The PDK used here is IHP SG13G2 with a modified .lib file: the timing, capacitance and power values were changed, while the .lef, .gds and wire RC files are unchanged. All results below are for the modified .lib, and differ from what the original PDK gives.

==> config.mk <==
export PLATFORM = ihp-sg13g2
export DESIGN_NAME = lock_mem_requester
export DESIGN_NICKNAME = d
export VERILOG_FILES = /design/src/rtl/lock_mem_requester.sv
export SDC_FILE = /design/constraint.sdc
export NUM_CORES = 1
export LEC_CHECK = 0
export BUFFER_PORTS_ARGS = -buffer_cell sg13g2_buf_2
export CAP_MARGIN = 5
export CORE_MARGIN = 24
export CORE_UTILIZATION = 38
export CTS_BUF_LIST = sg13g2_buf_4 sg13g2_buf_8 sg13g2_buf_16
export DETAILED_ROUTE_END_ITERATION = 6
export GPL_TIMING_DRIVEN = 0
export HOLD_SLACK_MARGIN = 0.15
export LIB_FILES = /design/modified/sg13g2_stdcell_typ_1p20V_25C.lib
export PLACE_DENSITY = 0.71
export SYNTH_ARGS = -nofsm -noshare
export SYNTH_HDL_FRONTEND = slang
export SYNTH_SLANG_ARGS = --single-unit
==> constraint.sdc <==
create_clock -name clk -period 3.6 [get_ports clk]
set_input_delay 0 -clock clk [delete_from_list [all_inputs] [get_ports clk]]
set_output_delay 0 -clock clk [all_outputs]
set_load 0.005 [all_outputs]
==> src/rtl/lock_mem_requester.sv <==
// lock_mem_requester: per-core requester that takes the shared-memory lock, does a guarded store or atomic add, then releases it.
// Define LOCK_STATS_EN to add saturating grant/wait/timeout counters.
module lock_mem_requester #(
  parameter int AW      = 6,
  parameter int DW      = 32,
  parameter int RD_LAT  = 1,
  parameter int TIMEOUT = 0,
  parameter int TW      = 8
) (
  input  logic          clk,
  input  logic          rst,
  input  logic          cmd_valid,
  output logic          cmd_ready,
  input  logic [AW-1:0] cmd_addr,
  input  logic [DW-1:0] cmd_data,
  input  logic          cmd_rmw,
  output logic          done,
  output logic          err,
  output logic [DW-1:0] old_val,
  output logic          need_lock,
  input  logic          stall_in,
  output logic [AW-1:0] mem_addr,
  output logic [DW-1:0] mem_data,
  output logic          mem_wren,
  input  logic [DW-1:0] mem_q
`ifdef LOCK_STATS_EN
  ,
  output logic [15:0]   stat_grants,
  output logic [15:0]   stat_wait_cycles,
  output logic [7:0]    stat_timeouts
`endif
);
  localparam logic [2:0] S_IDLE  = 3'd0;
  localparam logic [2:0] S_REQ   = 3'd1;
  localparam logic [2:0] S_CHECK = 3'd2;
  localparam logic [2:0] S_READ  = 3'd3;
  localparam logic [2:0] S_WRITE = 3'd4;
  localparam logic [2:0] S_REL   = 3'd5;
  logic [2:0]    r_state;
  logic [AW-1:0] r_addr;
  logic [DW-1:0] r_data;
  logic [DW-1:0] r_sum;
  logic [DW-1:0] r_old;
  logic          r_rmw;
  logic          r_abort;
  logic [TW-1:0] r_wait;
  logic [1:0]    r_rd;
  logic [TW-1:0] w_wait_nx;
  logic          w_timeout;
  logic          w_rd_last;
  assign w_wait_nx = r_wait + 1'b1;
  assign w_timeout = (TIMEOUT != 0) && (w_wait_nx == TW'(TIMEOUT));
  assign w_rd_last = r_rd == 2'(RD_LAT - 1);
  always_ff @(posedge clk or negedge rst)
    if (!rst) begin
      r_state <= S_IDLE;
      r_addr  <= '0;
      r_data  <= '0;
      r_sum   <= '0;
      r_old   <= '0;
      r_rmw   <= 1'b0;
      r_abort <= 1'b0;
      r_wait  <= '0;
      r_rd    <= '0;
    end else
      case (r_state)
        S_IDLE:
          if (cmd_valid) begin
            r_addr  <= cmd_addr;
            r_data  <= cmd_data;
            r_rmw   <= cmd_rmw;
            r_abort <= 1'b0;
            r_state <= S_REQ;
          end
        S_REQ: r_state <= S_CHECK;
        S_CHECK:
          if (!stall_in) begin
            r_rd    <= '0;
            r_state <= r_rmw ? S_READ : S_WRITE;
          end else begin
            r_wait <= w_wait_nx;
            if (w_timeout) begin
              r_abort <= 1'b1;
              r_state <= S_REL;
            end
          end
        // mem_addr has been stable since accept, so mem_q is valid by the last READ cycle
        S_READ:
          if (w_rd_last) begin
            r_old   <= mem_q;
            r_sum   <= mem_q + r_data;
            r_state <= S_WRITE;
          end else
            r_rd <= r_rd + 2'd1;
        S_WRITE: r_state <= S_REL;
        default: begin
          r_wait  <= '0;
          r_state <= S_IDLE;
        end
      endcase
  assign cmd_ready = r_state == S_IDLE;
  assign need_lock = (r_state == S_REQ) || (r_state == S_CHECK) || (r_state == S_READ) || (r_state == S_WRITE);
  assign mem_wren  = r_state == S_WRITE;
  assign mem_addr  = r_addr;
  assign mem_data  = r_rmw ? r_sum : r_data;
  assign old_val   = r_old;
  assign done      = (r_state == S_REL) && !r_abort;
  assign err       = (r_state == S_REL) && r_abort;
`ifdef LOCK_STATS_EN
  always_ff @(posedge clk or negedge rst)
    if (!rst) begin
      stat_grants      <= '0;
      stat_wait_cycles <= '0;
      stat_timeouts    <= '0;
    end else begin
      if (done && stat_grants != '1) stat_grants <= stat_grants + 1'b1;
      if (r_state == S_CHECK && stall_in && stat_wait_cycles != '1) stat_wait_cycles <= stat_wait_cycles + 1'b1;
      if (err && stat_timeouts != '1) stat_timeouts <= stat_timeouts + 1'b1;
    end
`endif
endmodule

==> ihp-sg13g2_excerpts/config.mk <==
# From ihp-sg13g2/config.mk (excerpt)
# A value set with ?= is a default, which the design's own settings replace.
export DONT_USE_CELLS += \
sg13g2_lgcp_1 \
sg13g2_sighold \
sg13g2_slgcp_1 \
sg13g2_dfrbp_2
export MIN_ROUTING_LAYER    ?= Metal2
export MAX_ROUTING_LAYER    ?= Metal5
==> ihp-sg13g2_excerpts/tech.lef <==
# From ihp-sg13g2/lef/sg13g2_tech.lef (excerpt)
LAYER Metal2
  TYPE ROUTING ;
  DIRECTION VERTICAL ;
  PITCH 0.48 ;
  WIDTH 0.20 ;
END Metal2
LAYER Metal3
  TYPE ROUTING ;
  DIRECTION HORIZONTAL ;
  PITCH 0.42 ;
  WIDTH 0.20 ;
END Metal3
LAYER Metal4
  TYPE ROUTING ;
  DIRECTION VERTICAL ;
  PITCH 0.48 ;
  WIDTH 0.20 ;
END Metal4
LAYER Metal5
  TYPE ROUTING ;
  DIRECTION HORIZONTAL ;
  PITCH 0.42 ;
  WIDTH 0.20 ;
END Metal5
# From ihp-sg13g2/lef/sg13g2_stdcell.lef (excerpt)
SITE CoreSite
  CLASS CORE ;
  SIZE 0.48 BY 3.78 ;
END CoreSite
==> ihp-sg13g2_excerpts/setRC.tcl <==
# From ihp-sg13g2/setRC.tcl (excerpt)
# Resistance in kohm and capacitance in pF, per um of wire. Final timing uses extracted values instead.
set_layer_rc -layer Metal2 -resistance 2.53519E-03 -capacitance 1.69121E-04
set_layer_rc -layer Metal3 -resistance 1.54329E-03 -capacitance 1.82832E-04
set_layer_rc -layer Metal4 -resistance 6.31424E-04 -capacitance 1.66454E-04
set_layer_rc -layer Metal5 -resistance 6.84051E-04 -capacitance 8.57431E-05
set_wire_rc -signal -resistance 2.07259E-03 -capacitance 1.73072E-04
set_wire_rc -clock -resistance 2.48603E-03 -capacitance 1.44812E-04
==> ihp-sg13g2_excerpts/modified/cells.lib <==
/* Modified .lib (not the original IHP SG13G2 values) */
/* Excerpt of the modified library that the flow read. Cells: for some kinds of gate, the type with
   the most total area after synthesis of run 1. It also covers part of the worst setup path after
   synthesis of run 1. Some of that path's arcs have their delay table, with only the index points
   near the path's slews and loads. Where several tables fit an arc's edges, the slowest sets its
   delay; tables that set no delay on this path are left out. Further tables are examples, with
   their first few index points only. Other cells, attributes and tables are omitted. */
/* /design/modified/sg13g2_stdcell_typ_1p20V_25C.lib (modified) */
library (sg13g2_stdcell_typ_1p20V_25C) {
  delay_model : table_lookup;
  capacitive_load_unit (1,pf);
  leakage_power_unit : "1pW";
  time_unit : "1ns";
  voltage_unit : "1V";
  nom_voltage : 1.2;
  power_lut_template (POWER_7x7ds1) {
    variable_1 : input_transition_time;
    variable_2 : total_output_net_capacitance;
  }
  lu_table_template (TIMING_DELAY_7x7ds1) {
    variable_1 : input_net_transition;
    variable_2 : total_output_net_capacitance;
  }
  power_lut_template (passive_POWER_7x1ds1) {
    variable_1 : input_transition_time;
  }
  cell (sg13g2_a21o_2) {
    area : 14.5152;
    pin (X) {
      direction : "output";
      function : "((A1*A2)+B1)";
      max_capacitance : 0.6;
      timing () {
        related_pin : "A1";
        timing_sense : positive_unate;
        timing_type : combinational;
        when : "!B1";
        cell_fall (TIMING_DELAY_7x7ds1) {
          index_1 ("0.0186, 0.0966");
          index_2 ("0.001, 0.0468");
          values ( \
            "0.087126, 0.144305", \
            "0.110157, 0.16764" \
          );
        }
      }
    }
    pin (A1) {
      direction : "input";
      capacitance : 0.00298569;
    }
    pin (A2) {
      direction : "input";
      capacitance : 0.00297915;
    }
    pin (B1) {
      direction : "input";
      capacitance : 0.00283099;
    }
  }
  cell (sg13g2_a21oi_1) {
    area : 9.072;
    cell_leakage_power : 249.56;
    pin (Y) {
      direction : "output";
      function : "!((A1*A2)+B1)";
      max_capacitance : 0.3;
    }
    pin (A1) {
      direction : "input";
      capacitance : 0.00310434;
    }
    pin (A2) {
      direction : "input";
      capacitance : 0.00314097;
    }
    pin (B1) {
      direction : "input";
      capacitance : 0.00296464;
    }
  }
  cell (sg13g2_and2_1) {
    area : 9.072;
    cell_leakage_power : 213.296;
    pin (X) {
      direction : "output";
      function : "(A*B)";
      max_capacitance : 0.3;
      timing () {
        related_pin : "A";
        timing_sense : positive_unate;
        timing_type : combinational;
        cell_rise (TIMING_DELAY_7x7ds1) {
          index_1 ("0.0186, 0.0966, 0.174");
          index_2 ("0.001, 0.0234, 0.039");
          values ( \
            "0.0696124, 0.141836, 0.187724", \
            "0.103412, 0.176657, 0.222466", \
            "0.125592, 0.199705, 0.24575" \
          );
        }
      }
    }
    pin (A) {
      direction : "input";
      capacitance : 0.00223745;
    }
    pin (B) {
      direction : "input";
      capacitance : 0.00223179;
    }
  }
  cell (sg13g2_buf_1) {
    area : 7.2576;
    cell_leakage_power : 172.095;
    pin (X) {
      direction : "output";
      function : "A";
      max_capacitance : 0.3;
    }
    pin (A) {
      direction : "input";
      capacitance : 0.00167491;
    }
  }
  cell (sg13g2_buf_8) {
    area : 23.5872;
    pin (X) {
      direction : "output";
      function : "A";
      max_capacitance : 2.4;
      timing () {
        related_pin : "A";
        timing_sense : positive_unate;
        timing_type : combinational;
        cell_fall (TIMING_DELAY_7x7ds1) {
          index_1 ("0.0186, 0.0966");
          index_2 ("0.001, 0.1872");
          values ( \
            "0.0504326, 0.102867", \
            "0.0801584, 0.133561" \
          );
        }
      }
    }
    pin (A) {
      direction : "input";
      capacitance : 0.00633868;
    }
  }
  cell (sg13g2_dfrbpq_1) {
    area : 48.9888;
    cell_leakage_power : 1066.98;
    pin (Q) {
      direction : "output";
      function : "IQ";
      max_capacitance : 0.3;
      timing () {
        related_pin : "CLK";
        timing_sense : non_unate;
        timing_type : rising_edge;
        cell_fall (TIMING_DELAY_7x7ds1) {
          index_1 ("0.0186, 0.0966, 0.174");
          index_2 ("0.001, 0.0234, 0.039");
          values ( \
            "0.107999, 0.146383, 0.170612", \
            "0.134326, 0.172797, 0.197122", \
            "0.152024, 0.190475, 0.214773" \
          );
        }
      }
    }
    pin (CLK) {
      direction : "input";
      capacitance : 0.00229883;
      internal_power () {
        rise_power (passive_POWER_7x1ds1) {
          index_1 ("0.0186, 0.0966");
          values ( \
            "0.00662808, 0.0063963" \
          );
        }
      }
    }
    pin (D) {
      direction : "input";
      capacitance : 0.00117828;
    }
    pin (RESET_B) {
      direction : "input";
      capacitance : 0.00422193;
    }
    ff (IQ,IQN) {
      clear : "RESET_B'";
      clocked_on : "CLK";
      next_state : "D";
    }
  }
  cell (sg13g2_inv_1) {
    area : 5.4432;
    cell_leakage_power : 111.516;
    pin (Y) {
      direction : "output";
      function : "!(A)";
      max_capacitance : 0.3;
      timing () {
        related_pin : "A";
        timing_sense : negative_unate;
        timing_type : combinational;
        cell_rise (TIMING_DELAY_7x7ds1) {
          index_1 ("0.0186, 0.0966, 0.174");
          index_2 ("0.001, 0.0234, 0.039");
          values ( \
            "0.0162461, 0.0670686, 0.101228", \
            "0.0314684, 0.100629, 0.13615", \
            "0.0390728, 0.127214, 0.166877" \
          );
        }
      }
    }
    pin (A) {
      direction : "input";
      capacitance : 0.00209324;
    }
  }
  cell (sg13g2_mux2_1) {
    area : 18.144;
    cell_leakage_power : 344.875;
    pin (X) {
      direction : "output";
      function : "(!S*A0)+(S*A1)";
      max_capacitance : 0.3;
      timing () {
        related_pin : "A0";
        timing_sense : positive_unate;
        timing_type : combinational;
        cell_rise (TIMING_DELAY_7x7ds1) {
          index_1 ("0.0186, 0.0966");
          index_2 ("0.001, 0.0234");
          values ( \
            "0.0738744, 0.139909", \
            "0.107082, 0.173428" \
          );
        }
      }
      internal_power () {
        related_pin : "S";
        rise_power (POWER_7x7ds1) {
          index_1 ("0.0186, 0.0966");
          index_2 ("0.001, 0.0234");
          values ( \
            "0.00653527, 0.00680931", \
            "0.00646951, 0.00672965" \
          );
        }
      }
    }
    pin (A0) {
      direction : "input";
      capacitance : 0.00205761;
    }
    pin (A1) {
      direction : "input";
      capacitance : 0.00213461;
    }
    pin (S) {
      direction : "input";
      capacitance : 0.00373723;
    }
  }
  cell (sg13g2_nand2_1) {
    area : 7.2576;
    cell_leakage_power : 94.2449;
    pin (Y) {
      direction : "output";
      function : "!(A*B)";
      max_capacitance : 0.3;
    }
    pin (A) {
      direction : "input";
      capacitance : 0.00300137;
    }
    pin (B) {
      direction : "input";
      capacitance : 0.00309724;
    }
  }
  cell (sg13g2_nand4_1) {
    area : 10.8864;
    pin (Y) {
      direction : "output";
      function : "!(A*B*C*D)";
      max_capacitance : 0.3;
      timing () {
        related_pin : "B";
        timing_sense : negative_unate;
        timing_type : combinational;
        cell_fall (TIMING_DELAY_7x7ds1) {
          index_1 ("0.0186, 0.0966");
          index_2 ("0.001, 0.0234");
          values ( \
            "0.0747844, 0.261658", \
            "0.10196, 0.295286" \
          );
        }
      }
    }
    pin (A) {
      direction : "input";
      capacitance : 0.00298587;
    }
    pin (B) {
      direction : "input";
      capacitance : 0.00313075;
    }
    pin (C) {
      direction : "input";
      capacitance : 0.00315023;
    }
    pin (D) {
      direction : "input";
      capacitance : 0.00311931;
    }
  }
  cell (sg13g2_nor2_1) {
    area : 7.2576;
    cell_leakage_power : 113.605;
    pin (Y) {
      direction : "output";
      function : "!(A+B)";
      max_capacitance : 0.3;
    }
    pin (A) {
      direction : "input";
      capacitance : 0.00249336;
    }
    pin (B) {
      direction : "input";
      capacitance : 0.00239363;
    }
  }
  cell (sg13g2_nor2_2) {
    area : 10.8864;
    pin (Y) {
      direction : "output";
      function : "!(A+B)";
      max_capacitance : 0.3;
      timing () {
        related_pin : "A";
        timing_sense : negative_unate;
        timing_type : combinational;
        cell_rise (TIMING_DELAY_7x7ds1) {
          index_1 ("0.0186, 0.0966");
          index_2 ("0.001, 0.0234");
          values ( \
            "0.0433341, 0.116823", \
            "0.0690009, 0.150588" \
          );
        }
      }
    }
    pin (A) {
      direction : "input";
      capacitance : 0.00475872;
    }
    pin (B) {
      direction : "input";
      capacitance : 0.00459554;
    }
  }
  cell (sg13g2_o21ai_1) {
    area : 9.072;
    cell_leakage_power : 167.165;
    pin (Y) {
      direction : "output";
      function : "!((A1+A2)*B1)";
      max_capacitance : 0.3;
      timing () {
        related_pin : "A1";
        timing_sense : negative_unate;
        timing_type : combinational;
        cell_fall (TIMING_DELAY_7x7ds1) {
          index_1 ("0.0186, 0.0966");
          index_2 ("0.001, 0.0234, 0.039");
          values ( \
            "0.0435621, 0.132901, 0.19373", \
            "0.0688195, 0.165962, 0.227231" \
          );
        }
      }
      internal_power () {
        related_pin : "B1";
        rise_power (POWER_7x7ds1) {
          index_1 ("0.0186, 0.0966");
          index_2 ("0.001, 0.0234");
          values ( \
            "0.0009839, 0.00128227", \
            "0.000894797, 0.00114514" \
          );
        }
      }
    }
    pin (A1) {
      direction : "input";
      capacitance : 0.00296696;
    }
    pin (A2) {
      direction : "input";
      capacitance : 0.00293973;
    }
    pin (B1) {
      direction : "input";
      capacitance : 0.00282447;
    }
  }
  cell (sg13g2_or2_1) {
    area : 9.072;
    cell_leakage_power : 245.875;
    pin (X) {
      direction : "output";
      function : "(A+B)";
      max_capacitance : 0.3;
      timing () {
        related_pin : "A";
        timing_sense : positive_unate;
        timing_type : combinational;
        cell_rise (TIMING_DELAY_7x7ds1) {
          index_1 ("0.0186, 0.0966, 0.174");
          index_2 ("0.001, 0.0234, 0.039");
          values ( \
            "0.0479117, 0.10399, 0.140908", \
            "0.0795008, 0.136024, 0.172987", \
            "0.0998725, 0.157134, 0.194063" \
          );
        }
      }
    }
    pin (A) {
      direction : "input";
      capacitance : 0.00185156;
    }
    pin (B) {
      direction : "input";
      capacitance : 0.00172284;
    }
  }
  cell (sg13g2_tielo) {
    area : 7.2576;
    cell_leakage_power : 106.44;
    pin (L_LO) {
      direction : "output";
      function : "0";
    }
  }
  cell (sg13g2_xnor2_1) {
    area : 14.5152;
    cell_leakage_power : 227.877;
    pin (Y) {
      direction : "output";
      function : "!(A^B)";
      max_capacitance : 0.3;
      timing () {
        related_pin : "A";
        timing_sense : non_unate;
        timing_type : combinational;
        cell_rise (TIMING_DELAY_7x7ds1) {
          index_1 ("0.0186, 0.0966, 0.174");
          index_2 ("0.001, 0.0234");
          values ( \
            "0.0337256, 0.115577", \
            "0.0508014, 0.135521", \
            "0.0614093, 0.152748" \
          );
        }
      }
    }
    pin (A) {
      direction : "input";
      capacitance : 0.00399147;
    }
    pin (B) {
      direction : "input";
      capacitance : 0.0036127;
    }
  }
}
The following results are with the modified .lib, not the original.
# Use of the excerpt's cells after synthesis of run 1
synth_cells_by_type:
  columns: ["lib_cell", "count", "total_area_um2"]
  rows:
  - ["dfrbpq_1", 108, 5290.8]
  - ["mux2_1", 93, 1687.4]
  - ["o21ai_1", 73, 662.3]
  - ["xnor2_1", 41, 595.1]
  - ["nand2_1", 71, 515.3]
  - ["buf_1", 60, 435.5]
  - ["nor2_1", 34, 246.8]
  - ["buf_8", 10, 235.9]
  - ["a21oi_1", 23, 208.7]
  - ["inv_1", 19, 103.4]
  - ["nand4_1", 7, 76.2]
  - ["and2_1", 7, 63.5]
  - ["or2_1", 7, 63.5]
  - ["a21o_2", 2, 29.0]
  - ["nor2_2", 1, 10.9]
  - ["tielo", 1, 7.3]
  - ["types not in the excerpt (20)", 84, 1052.0]
  - ["all cells", 641, 11283.4]

# Worst setup path after synthesis of run 1, arc by arc
# Ideal clock, no wire load.
synth_path_start:
  kind: "register -> register"
  launch_clock_arrival_ns: 0.0000
synth_arcs:
  columns: ["lib_cell", "arc", "edges", "in_slew_ns", "load_pF", "arc_delay_ns", "t_out_ns"]
  rows:
  - ["dfrbpq_1", "CLK to Q", "rise to fall", 0.0000, 0.0062, 0.1107, 0.1107]
  - ["buf_8", "A to X", "fall to fall", 0.0206, 0.0186, 0.0562, 0.1668]
  - ["nor2_2", "A to Y", "fall to rise", 0.0181, 0.0104, 0.0740, 0.2409]
  - ["o21ai_1", "A1 to Y", "rise to fall", 0.0672, 0.0062, 0.0814, 0.3222]
  - ["a21o_2", "A1 to X", "fall to fall", 0.0569, 0.0132, 0.1136, 0.4359]
  - ["a221oi_1", "B2 to Y", "fall to rise", 0.0343, 0.0096, 0.1424, 0.5783]
  - ["nand2_1", "B to Y", "rise to fall", 0.1410, 0.0030, 0.0823, 0.6606]
  - ["a221oi_1", "B2 to Y", "fall to rise", 0.0466, 0.0047, 0.1132, 0.7738]
  - ["a21o_2", "B1 to X", "rise to rise", 0.0970, 0.0094, 0.0799, 0.8537]
  - ["a22oi_1", "A1 to Y", "rise to fall", 0.0282, 0.0048, 0.0485, 0.9022]
  - ["nor3_2", "A to Y", "fall to rise", 0.0449, 0.0125, 0.1428, 1.0450]
  - ["a21o_1", "B1 to X", "rise to rise", 0.1281, 0.0065, 0.0843, 1.1293]
  - ["nand4_1", "B to Y", "rise to fall", 0.0322, 0.0030, 0.0965, 1.2258]
  - ["nand3_1", "B to Y", "fall to rise", 0.0907, 0.0012, 0.0583, 1.2841]
synth_capture:
  arrival_time_ns: 1.2841
  t_required_ns: 3.5147
  path_slack_ns: 2.2306

The following results are with the modified .lib, not the original.
==> run metrics, run 1 <==
Cell variety after synth=36; gr usage total=7.722%; CP Class=reg -> reg; Seq pwr share=between 30% and 40%; initial antenna violation count=0; switching part of the total power=between 30% and 40%; Pint=~3.1 mW; simple-gate share of the synthesized area=a little under an eighth; DR DRC count=0; post-route clock period utilization=approximately 47%; clock network power share=about a fifth; commonest non-fill, non-tap cell in the layout=buf_2; max incr delay on CP=roughly 0.21 ns; die boundary width=220.3 microns; top area cells in the synthesized netlist=dfrbpq_1 (47%), mux2_1 (15%), o21ai_1 (5.9%), xnor2_1 (5.3%), nand2_1 (4.6%); Final Hold Fails=0; Synth warnings=1; run status=finished with violations; row cnt=44; drt first-iter violations=about 180; root buf cell=buf_8; clock tree buffer depth=2; Critical Path AT=between 1.5 and 2 ns; critical-path cell list=buf_8, nor2_2, o21ai_1, a21o_2, a221oi_1, nand2_1, a221oi_1, a21o_2, a22oi_1, nor3_2, a21o_1, nand4_1, nand3_1; Pre-antenna DRT Iters=4; Switch Pwr=~1.6 mW; critical-path maximum fanout=6; CTS tree=done; TritonCTS Buffers=17; most frequent cells in the layout=buf_2 (133), dfrbpq_1 (108), buf_1 (99); cell count after synthesis=around 640; Worst-Skew Late Latency=between 0.2 and 0.25 ns; CP max stage cell=a221oi_1; vias in the first global route=approximately 5,500; Remaining Overflow, GRT=0; num ports=150; placed cell areas=~13,000 sq um; Chip Height=approximately 220 microns; Final Slew Violations=0; buffers plus inverters on the worst setup path=1; Worst-path clk slew=~0.020 ns; number of max-cap violations=0; Tot Pwr=~4.8 mW; max-fanout violation count=1; Final Net Count=about 1,000; critical path required time=between 3 and 4 ns; ANT cells=0; sequential area share after synthesis=46.89%; combinational cell fraction of total power=46.1%; Setup TNS=0 ns; Util after Layout=between 50% and 60%; gpl congestion=~0.54; crit end category=flop; xor/xnor share of the synthesized area=8.104%; slew margin rel.=approximately 89%; FMAX=590.6 MHz; mux share of post-synthesis cell area=between 15 and 20%; area of the mapped netlist=between 10,000 and 15,000 sq um; Clock Sinks=approximately 110; Yosys top cell area share=a little under half; crit path launch type=flop; I/O Buffers=~130; # H-tree levels=4; via/cell ratio=5.838; DR vias=5,289; leakage=approximately 1800 nW; Starting Density=around 40%; syn_area_per_cell=~18 sq um; dominant cell type by area after synthesis=dfrbpq_1; maximum VDD drop=approximately 3.3 mV; final instance area=roughly 15,000 sq um; Post-Route WL=roughly 28,000 microns; violated checks=fanout limit; post-layout minimum cycle time=about 1.7 ns; Synth Register Bits=around 110; hpwl dp=21,510 microns; compound-gate portion of the synthesized area=between 10% and 20%; fraction of layout cells with a size suffix above 1=18.98%; core outline area=approximately 29,000 sq um; Top Family by Delay on Critical Path=compound AO/OA/AOI/OAI gates; syn_nets=slightly above 700; final setup vio count=0; tap cell count=0; Die Area=between 40,000 and 50,000 sq um; Wirelength per Cell=roughly 31 microns; Layout area overhead=30.52%; Clock Skew=~0.012 ns; combinational family with the most area after synthesis=multiplexers; worst min path class=in -> async; ANT nets after route=0; largest net degree at the start of global routing=17; Worst Tran Pin Value=0.2681 ns; RSZ-0062 raised after global routing=false; first-pass GRT wire length=41,300 microns; Power Density=323.5 nW/um^2
==> area by class of cell <==
| cell class | instances | area [sq um] |
|---|---|---|
| clock inverter | 4 | 21.77 |
| buffer | 72 | 694.9 |
| clock buffer | 17 | 749.3 |
| tie | 1 | 7.258 |
| multi-input combinational | 441 | 5187 |
| fill | 1569 | 13930 |
| sequential | 108 | 5291 |
| timing repair buffer | 244 | 2673 |
| inverter | 19 | 103.4 |
==> metrics by stage <==
step	hold slack [ns]	setup WS, ns	cells
finish	0.1714	1.907	906
global route	0.1830	1.646	906
CTS	0.1766	1.896	906
detailed placement	0.1559	1.914	812
global placement	0.1544	1.939	773
floorplan	0.06791	2.231	641
==> flip-flops by register name, indices dropped and copies added, names as in the netlist <==
signal and count:
r_data 32, r_state 3, r_rd 2, mem_addr 6, r_rmw 1, old_val 32, r_sum 32
==> metal layers <==
layer   wire length [microns]  part of all wire (%)  up-vias  track usage (%)
Metal5                      3                 0.011        -                0
Metal4                    472                   1.7        2          0.08192
Metal3                  12760                    45       86            12.80
Metal2                  14880                    53     2428            18.61
Metal1                      -                     -     2773                -
==> power by group through the flow <==
| stage | clock, mW | sequential, mW | combinational [mW] |
|---|---|---|---|
| global placement | 0 | 1.61 | 2.05 |
| global route | 0.995 | 1.67 | 2.46 |
| detailed placement | 0 | 1.62 | 2.16 |
| floorplan | 0 | 1.59 | 1.31 |
| finish | 0.939 | 1.63 | 2.20 |
| CTS | 0.951 | 1.62 | 2.22 |
==> cell families after synthesis <==
kind of cell / after synthesis
compound gates: 124
flops: 108
buf+inv: 91
xor+xnor: 63
mux: 95
simple gates: 159
other cells: 1
==> repair_timing <==
item / in CTS / in global routing
hold buffers: 73 / 0
setup buffers: 0 / 0
resized for setup: 0 / 0
endpoints found under the hold margin: 106 / 0
==> Yosys cell counts (all sizes together) <==
cell type and count:
and2 7, a21o 11, and4 1, inv 19, nand3b 1, dfrbpq 108, mux2 95, buf 72
o21ai 73, nor2b 3, nor2 35, and3 3, nand3 8, a221oi 6, nand2 71, nor3 9
nand4 7, a21oi 24, xor2 22, nor4 2, a22oi 10, xnor2 41, nand2b 4, tielo 1
or2 8
==> worst register-to-register path, stage by stage, from the launching register on <==
cell	delay, ns
dfrbpq_1	0.12
buf_8	0.06
nor2_2	0.09
o21ai_1	0.11
a21o_2	0.13
a221oi_1	0.21
nand2_1	0.10
a221oi_1	0.17
a21o_2	0.10
a22oi_1	0.05
nor3_2	0.18
a21o_1	0.10
nand4_1	0.11
nand3_1	0.07
==> path summary, 6_finish.rpt <==
kind,from,endpoint,slack (ns),cells after the start
min in group clk,r_sum[15],r_sum[15],0.21,2
worst min-delay path,rst,r_sum[28],0.17,3
worst max register to register,r_data[15],r_sum[30],1.91,13
max in group asynchronous,rst,old_val[17],3.13,4
worst max-delay path,r_data[15],r_sum[30],1.91,13
worst min register to register,r_sum[15],r_sum[15],0.21,2
No activity file was read; power rests on OpenSTA's default activity.
==> run 2: changes to the inputs <==
--- a/config.mk
+++ b/config.mk
@@ -14,7 +14,7 @@
 export GPL_TIMING_DRIVEN = 0
 export HOLD_SLACK_MARGIN = 0.15
 export LIB_FILES = /design/modified/sg13g2_stdcell_typ_1p20V_25C.lib
-export PLACE_DENSITY = 0.71
+export PLACE_DENSITY = 0.74
 export SYNTH_ARGS = -nofsm -noshare
 export SYNTH_HDL_FRONTEND = slang
 export SYNTH_SLANG_ARGS = --single-unit
==> constraint.sdc (replaced) <==
create_clock -name clk -period 1.5 [get_ports clk]
set_input_delay 0 -clock clk [delete_from_list [all_inputs] [get_ports clk]]
set_output_delay 0 -clock clk [all_outputs]
set_load 0.005 [all_outputs]
The following results are with the modified .lib, not the original.
==> run 2 against run 1 <==
Compared with the run above:
- the flow finishes with violations (fanout limit, setup timing)
- sequential cell count did not move
- clock power increased by 140%
- combinational power grew 150%
- highest routed layer is now Metal4
==> run metrics, run 2 (same netlist as run 1, synthesis figures left out) <==
root buf cell=buf_8; CP max stage cell=a221oi_1; Starting Density=39.37%; gr usage total=7.830%; DR vias=around 5,500; max incr delay on CP=about 0.2 ns; critical path required time=around 1.6 ns; Clock Sinks=around 110; Metal2 wire length=~15,000 microns; flop-to-flop setup slack=-0.07 ns; Setup TNS=-0.2388 ns; hpwl dp=between 20,000 and 25,000 microns; Layout area overhead=34.02%; initial antenna violation count=0; Fillers=around 1,600; Critical Path AT=1.69 ns; leakage=~1700 nW; run status=finished with violations; Metal4 wire len=780 microns; die boundary width=~220 microns; placed cell areas=between 10,000 and 15,000 sq um; Die Area=48,540 sq um; crit end category=flop; WHS Path Cells=2; final setup vio count=6; Final Hold Fails=0; RSZ-0062 raised after global routing=true; FMAX=638.3 MHz; fraction of layout cells with a size suffix above 1=21.24%; Worst Hold Launch=r_sum[18]; post-route clock period utilization=104.4%; slew margin rel.=about nine tenths; commonest non-fill, non-tap cell in the layout=buf_2; final instance area=about 15,000 sq um; I/O Buffers=about 130; critical-path cell list=nor2_2, o21ai_1, buf_2, a21o_2, a221oi_1, buf_2, o21ai_1, a221oi_1, a21o_2, a22oi_1, nor3_2, buf_2, a21o_1, nand4_1, nand3_1; Metal3 wire len=12,600 microns; crit path launch type=flop; largest net degree at the start of global routing=17; Post-Route WL=~29,000 microns; WHS Endpoint=r_sum[18]; Final Net Count=between 1,000 and 1,500; reg-to-reg startpoint=r_data[15]; max-fanout violation count=1; first-pass GRT wire length=around 42,000 microns; num ports=150; core outline area=~29,000 sq um; number of max-cap violations=0; clock tree buffer depth=2; Clock Skew=between 0.002 and 0.003 ns; violated checks=fanout limit, setup timing; Remaining Overflow, GRT=0; Pre-antenna DRT Iters=4; ANT nets after route=0; Chip Height=between 200 and 250 microns; vias in the first global route=~5,600; ANT cells=0; TritonCTS Buffers=17; worst min path class=reg -> reg; CTS tree=done; post-layout minimum cycle time=approximately 1.6 ns; worst r2r dst=r_sum[31]; critical-path maximum fanout=4; maximum VDD drop=6.612 mV; DR DRC count=0; reg2reg path depth=15; row cnt=44; Worst-Skew Late Latency=about 0.20 ns; most frequent cells in the layout=buf_2 (145), buf_1 (134), dfrbpq_1 (103); Final Slew Violations=0; final setup margin=-0.06658 ns; Wirelength per Cell=roughly 30 microns; CP Class=reg -> reg; Power Density=around 770 nW/um^2; # H-tree levels=4; Worst Tran Pin Value=about 0.24 ns; tap cell count=0; crit-path most repeated cell=buf_2; Worst-path clk slew=roughly 0.02 ns; gpl congestion=about 0.55; via/cell ratio=~5.8; drt first-iter violations=242
-- run 2: changes by cell type in the layout (fill, tap and decap cells not counted), sizes merged --
cell	change
buf	+44
dlygate4sd3	+1
-- run 2: worst max-delay path, delay by kind of cell, from the launching register on --
| family | cells | cell delay (ns) |
|---|---|---|
| AOI/OAI and AO/OA | 8 | 0.76 |
| and+or+nand+nor | 4 | 0.35 |
| buffers and inverters | 3 | 0.24 |
| DFF | 1 | 0.13 |
-- run 2: layout make-up --
type | count | area (sq um) | area share, %
timing repair buffer | 297 | 3088 | 20.42
sequential | 108 | 5300 | 35.05
multi-input combinational | 441 | 5265 | 34.82
inverter | 19 | 103.4 | 0.6839
buffer | 64 | 587.9 | 3.887
clock buffer | 17 | 749.3 | 4.955
tie | 1 | 7.258 | 0.04799
clock inverter | 4 | 21.77 | 0.1440
-- run 2: worst max-delay path by stage --
stage	startpoint	endpoint	slack, ns	depth (start not counted)
floorplan	r_data[15]	r_sum[30]	0.13	13
global placement	r_data[15]	r_sum[30]	-0.17	13
detailed placement	r_data[15]	r_sum[30]	-0.21	13
CTS	r_data[9]	r_sum[31]	0.002	14
global route	r_data[12]	r_sum[31]	-0.20	14
finish	r_data[15]	r_sum[31]	-0.07	15
-- run 2: power breakdown --
| part | internal (mW) | total (mW) | switching, mW |
|---|---|---|---|
| clock network | 1.51 | 2.23 | 0.713 |
| registers | 3.54 | 3.98 | 0.444 |
| logic | 2.65 | 5.46 | 2.81 |
| total | 7.70 | 11.7 | 3.97 |
-- run 2: through the flow --
step | hold slack [ns] | setup WS (ns) | instances | power [mW] | util [%]
6_report | 0.2090 | -0.06658 | 951 | 11.67 | 52.77
5_1_grt | 0.2148 | -0.1975 | 951 | 12.56 | 52.77
4_1_cts | 0.1682 | 0.002477 | 943 | 11.59 | 52.29
3_5_place_dp | 0.1566 | -0.2127 | 813 | 9.065 | 44.56
3_3_place_gp | 0.1550 | -0.1666 | 773 | 8.787 | 43.55
2_1_floorplan | 0.06791 | 0.1306 | 641 | 6.977 | -
-- run 2: repair_timing --
item | 4_1_cts | 5_1_grt
hold buffers | 74 | 0
resized for setup | 7 | 21
setup endpoints to repair | 9 | 36
hold endpoints to repair | 107 | 0
pin swaps | 20 | 26
setup buffers | 43 | 14
cloned | 0 | 0
-- run 2: layer usage --
metal	part of all wire (%)	track usage [%]	up-vias
Metal2	53	19.39	2533
Metal3	44	12.51	115
Metal4	2.7	0.1729	0
Metal5	0	0	-
Metal1	-	-	2857
==> run 3: changes to the inputs <==
==> constraint.sdc (replaced) <==
create_clock -name clk -period 1.5 [get_ports clk]
set_input_delay 0.225 -clock clk [delete_from_list [all_inputs] [get_ports clk]]
set_output_delay 0.225 -clock clk [all_outputs]
set_load 0.005 [all_outputs]
The following results are with the modified .lib, not the original.
==> run 3 against run 2 <==
Compared with the run above:
- hold slack worse by 0.032 ns
- largest power group unchanged
- global-route usage down 0.42 points
- final cell count down 7.7%
- worst setup slack worse by 0.0092 ns
- die area unchanged
- the flow still finishes with violations (fanout limit, setup timing)
- clock skew about the same
- power down 0.94%
- combinational power down 2%
==> run metrics, run 3 (same netlist as run 1, synthesis figures left out) <==
DR DRC count=0; num ports=150; core outline area=28,660 sq um; Worst-path clk slew=roughly 0.020 ns; worst r2r dst=r_sum[31]; Post-Layout Cell Count=around 900; violated checks=fanout limit, setup timing; clock tree buffer depth=2; ANT nets after route=0; critical path required time=roughly 1.6 ns; Final Net Count=roughly 950; Fillers=~1,700; DP Cell Count=between 800 and 900; Clock Skew=0.002447 ns; final setup vio count=7; CP Class=reg -> reg; Starting Density=approximately 39%; post-route clock period utilization=105.1%; FMAX=634.6 MHz; Worst Tran Pin Value=around 0.22 ns; drt first-iter violations=about 220; gr busiest metal=Metal2; maximum VDD drop=~11 mV; first-pass GRT wire length=around 40,000 microns; Final Slew Violations=0; run status=finished with violations; RSZ-0062 raised after global routing=true; die boundary width=220.3 microns; most frequent cells in the layout=buf_2 (158), buf_1 (121), dfrbpq_1 (103); Metal2 Use GR=about 18%; pre-CTS setup slack=-0.3184 ns; critical-path maximum fanout=4; WHS Path Cells=2; Worst-Skew Late Latency=around 0.20 ns; Metal4 GRT Util=less than 1%; Post-CTS Hold Buffers=0; final setup margin=-0.07580 ns; crit end category=flop; Die Area=48,540 sq um; gpl congestion=around 0.55; Chip Height=~220 microns; Final Hold Fails=0; Post-Route WL=approximately 27,000 microns; row cnt=44; # H-tree levels=4; worst min path class=in -> reg; DR vias=around 5,200; post-layout minimum cycle time=between 1.5 and 2 ns; reg2reg path depth=15; grt Metal3 use=around an eighth; CTS tree=done; Layout area overhead=23.62%; Power Density=828.7 nW/um^2; hpwl dp=21,340 microns; I/O Buffers=132; Remaining Overflow, GRT=0; TritonCTS Buffers=17; reg-to-reg startpoint=r_data[15]; commonest non-fill, non-tap cell in the layout=buf_2; gr usage total=between 7 and 8%; largest net degree at the start of global routing=17; tap cell count=0; Clock Sinks=around 110; ANT cells=0; Critical Path AT=approximately 1.7 ns; flop-to-flop setup slack=-0.08 ns; Hold WS=around 0.18 ns; slew margin rel.=about nine tenths; root buf cell=buf_8; number of max-cap violations=0; max-fanout violation count=1; via/cell ratio=~6; crit path launch type=flop; Wirelength per Cell=between 30 and 40 microns; initial antenna violation count=0; Worst Hold Launch=cmd_data[1]; vias in the first global route=approximately 5,300; leakage=between 1500 and 2000 nW; WHS Endpoint=r_data[1]; Pre-antenna DRT Iters=4; fraction of layout cells with a size suffix above 1=24.60%
-- run 3: metal layers --
| layer | wire [microns] | vias to the layer above |
|---|---|---|
| Metal2 | 13920 | 2368 |
| Metal4 | 803 | 0 |
| Metal1 | - | 2710 |
| Metal5 | 0 | - |
| Metal3 | 12400 | 112 |
-- run 3: repair_timing --
action,in CTS,in global routing
resized for setup,9,34
setup endpoints to repair,17,38
setup buffers,43,14
pin swaps,20,26
-- run 3: worst max-delay path by stage --
stage | to | startpoint | slack (ns) | depth (start not counted)
finish | r_sum[31] | r_data[15] | -0.08 | 15
global route | r_sum[31] | r_data[12] | -0.20 | 14
CTS | r_sum[31] | r_data[9] | 0.002 | 14
detailed placement | r_sum[30] | mem_q[15] | -0.32 | 13
global placement | r_sum[30] | mem_q[6] | -0.27 | 13
floorplan | r_sum[30] | mem_q[15] | 0.03 | 13
-- run 3: final cells by class --
type	count	area (sq um)	area share, %
multi-input cells	441	5262	37.72
tie cells	1	7.258	0.05203
plain buffers	64	589.7	4.227
flip-flops and latches	108	5300	37.99
inverters	19	103.4	0.7414
clock buffers	17	749.3	5.372
repair buffers	224	1916	13.74
clock inverters	4	21.77	0.1561
-- run 3: power by group --
group          switching (mW)  internal, mW
logic                    2.76          2.60
registers               0.440          3.54
clock network           0.713          1.51
-- run 3: worst max-delay path, cell delays in order, from the launching register on --
cell and delay, ns:
dfrbpq_2 0.13, nor2_2 0.08, o21ai_1 0.09, buf_2 0.07, a21o_2 0.11, a221oi_1 0.09
buf_2 0.10, o21ai_1 0.06, a221oi_1 0.19, a21o_2 0.11, a22oi_1 0.05, nor3_2 0.10
buf_2 0.08, a21o_1 0.06, nand4_1 0.11, nand3_1 0.06
-- run 3: through the flow --
| step | TNS [ns] | util, % | cell area, sq um | power, mW |
|---|---|---|---|---|
| 2_1_floorplan | 0 | - | 11280 | 6.977 |
| 3_3_place_gp | -2.028 | 43.55 | 12480 | 8.787 |
| 3_5_place_dp | -2.368 | 44.56 | 12770 | 9.065 |
| 4_1_cts | 0 | 48.09 | 13780 | 11.48 |
| 5_1_grt | -1.134 | 48.67 | 13950 | 12.45 |
| 6_report | -0.2540 | 48.67 | 13950 | 11.56 |
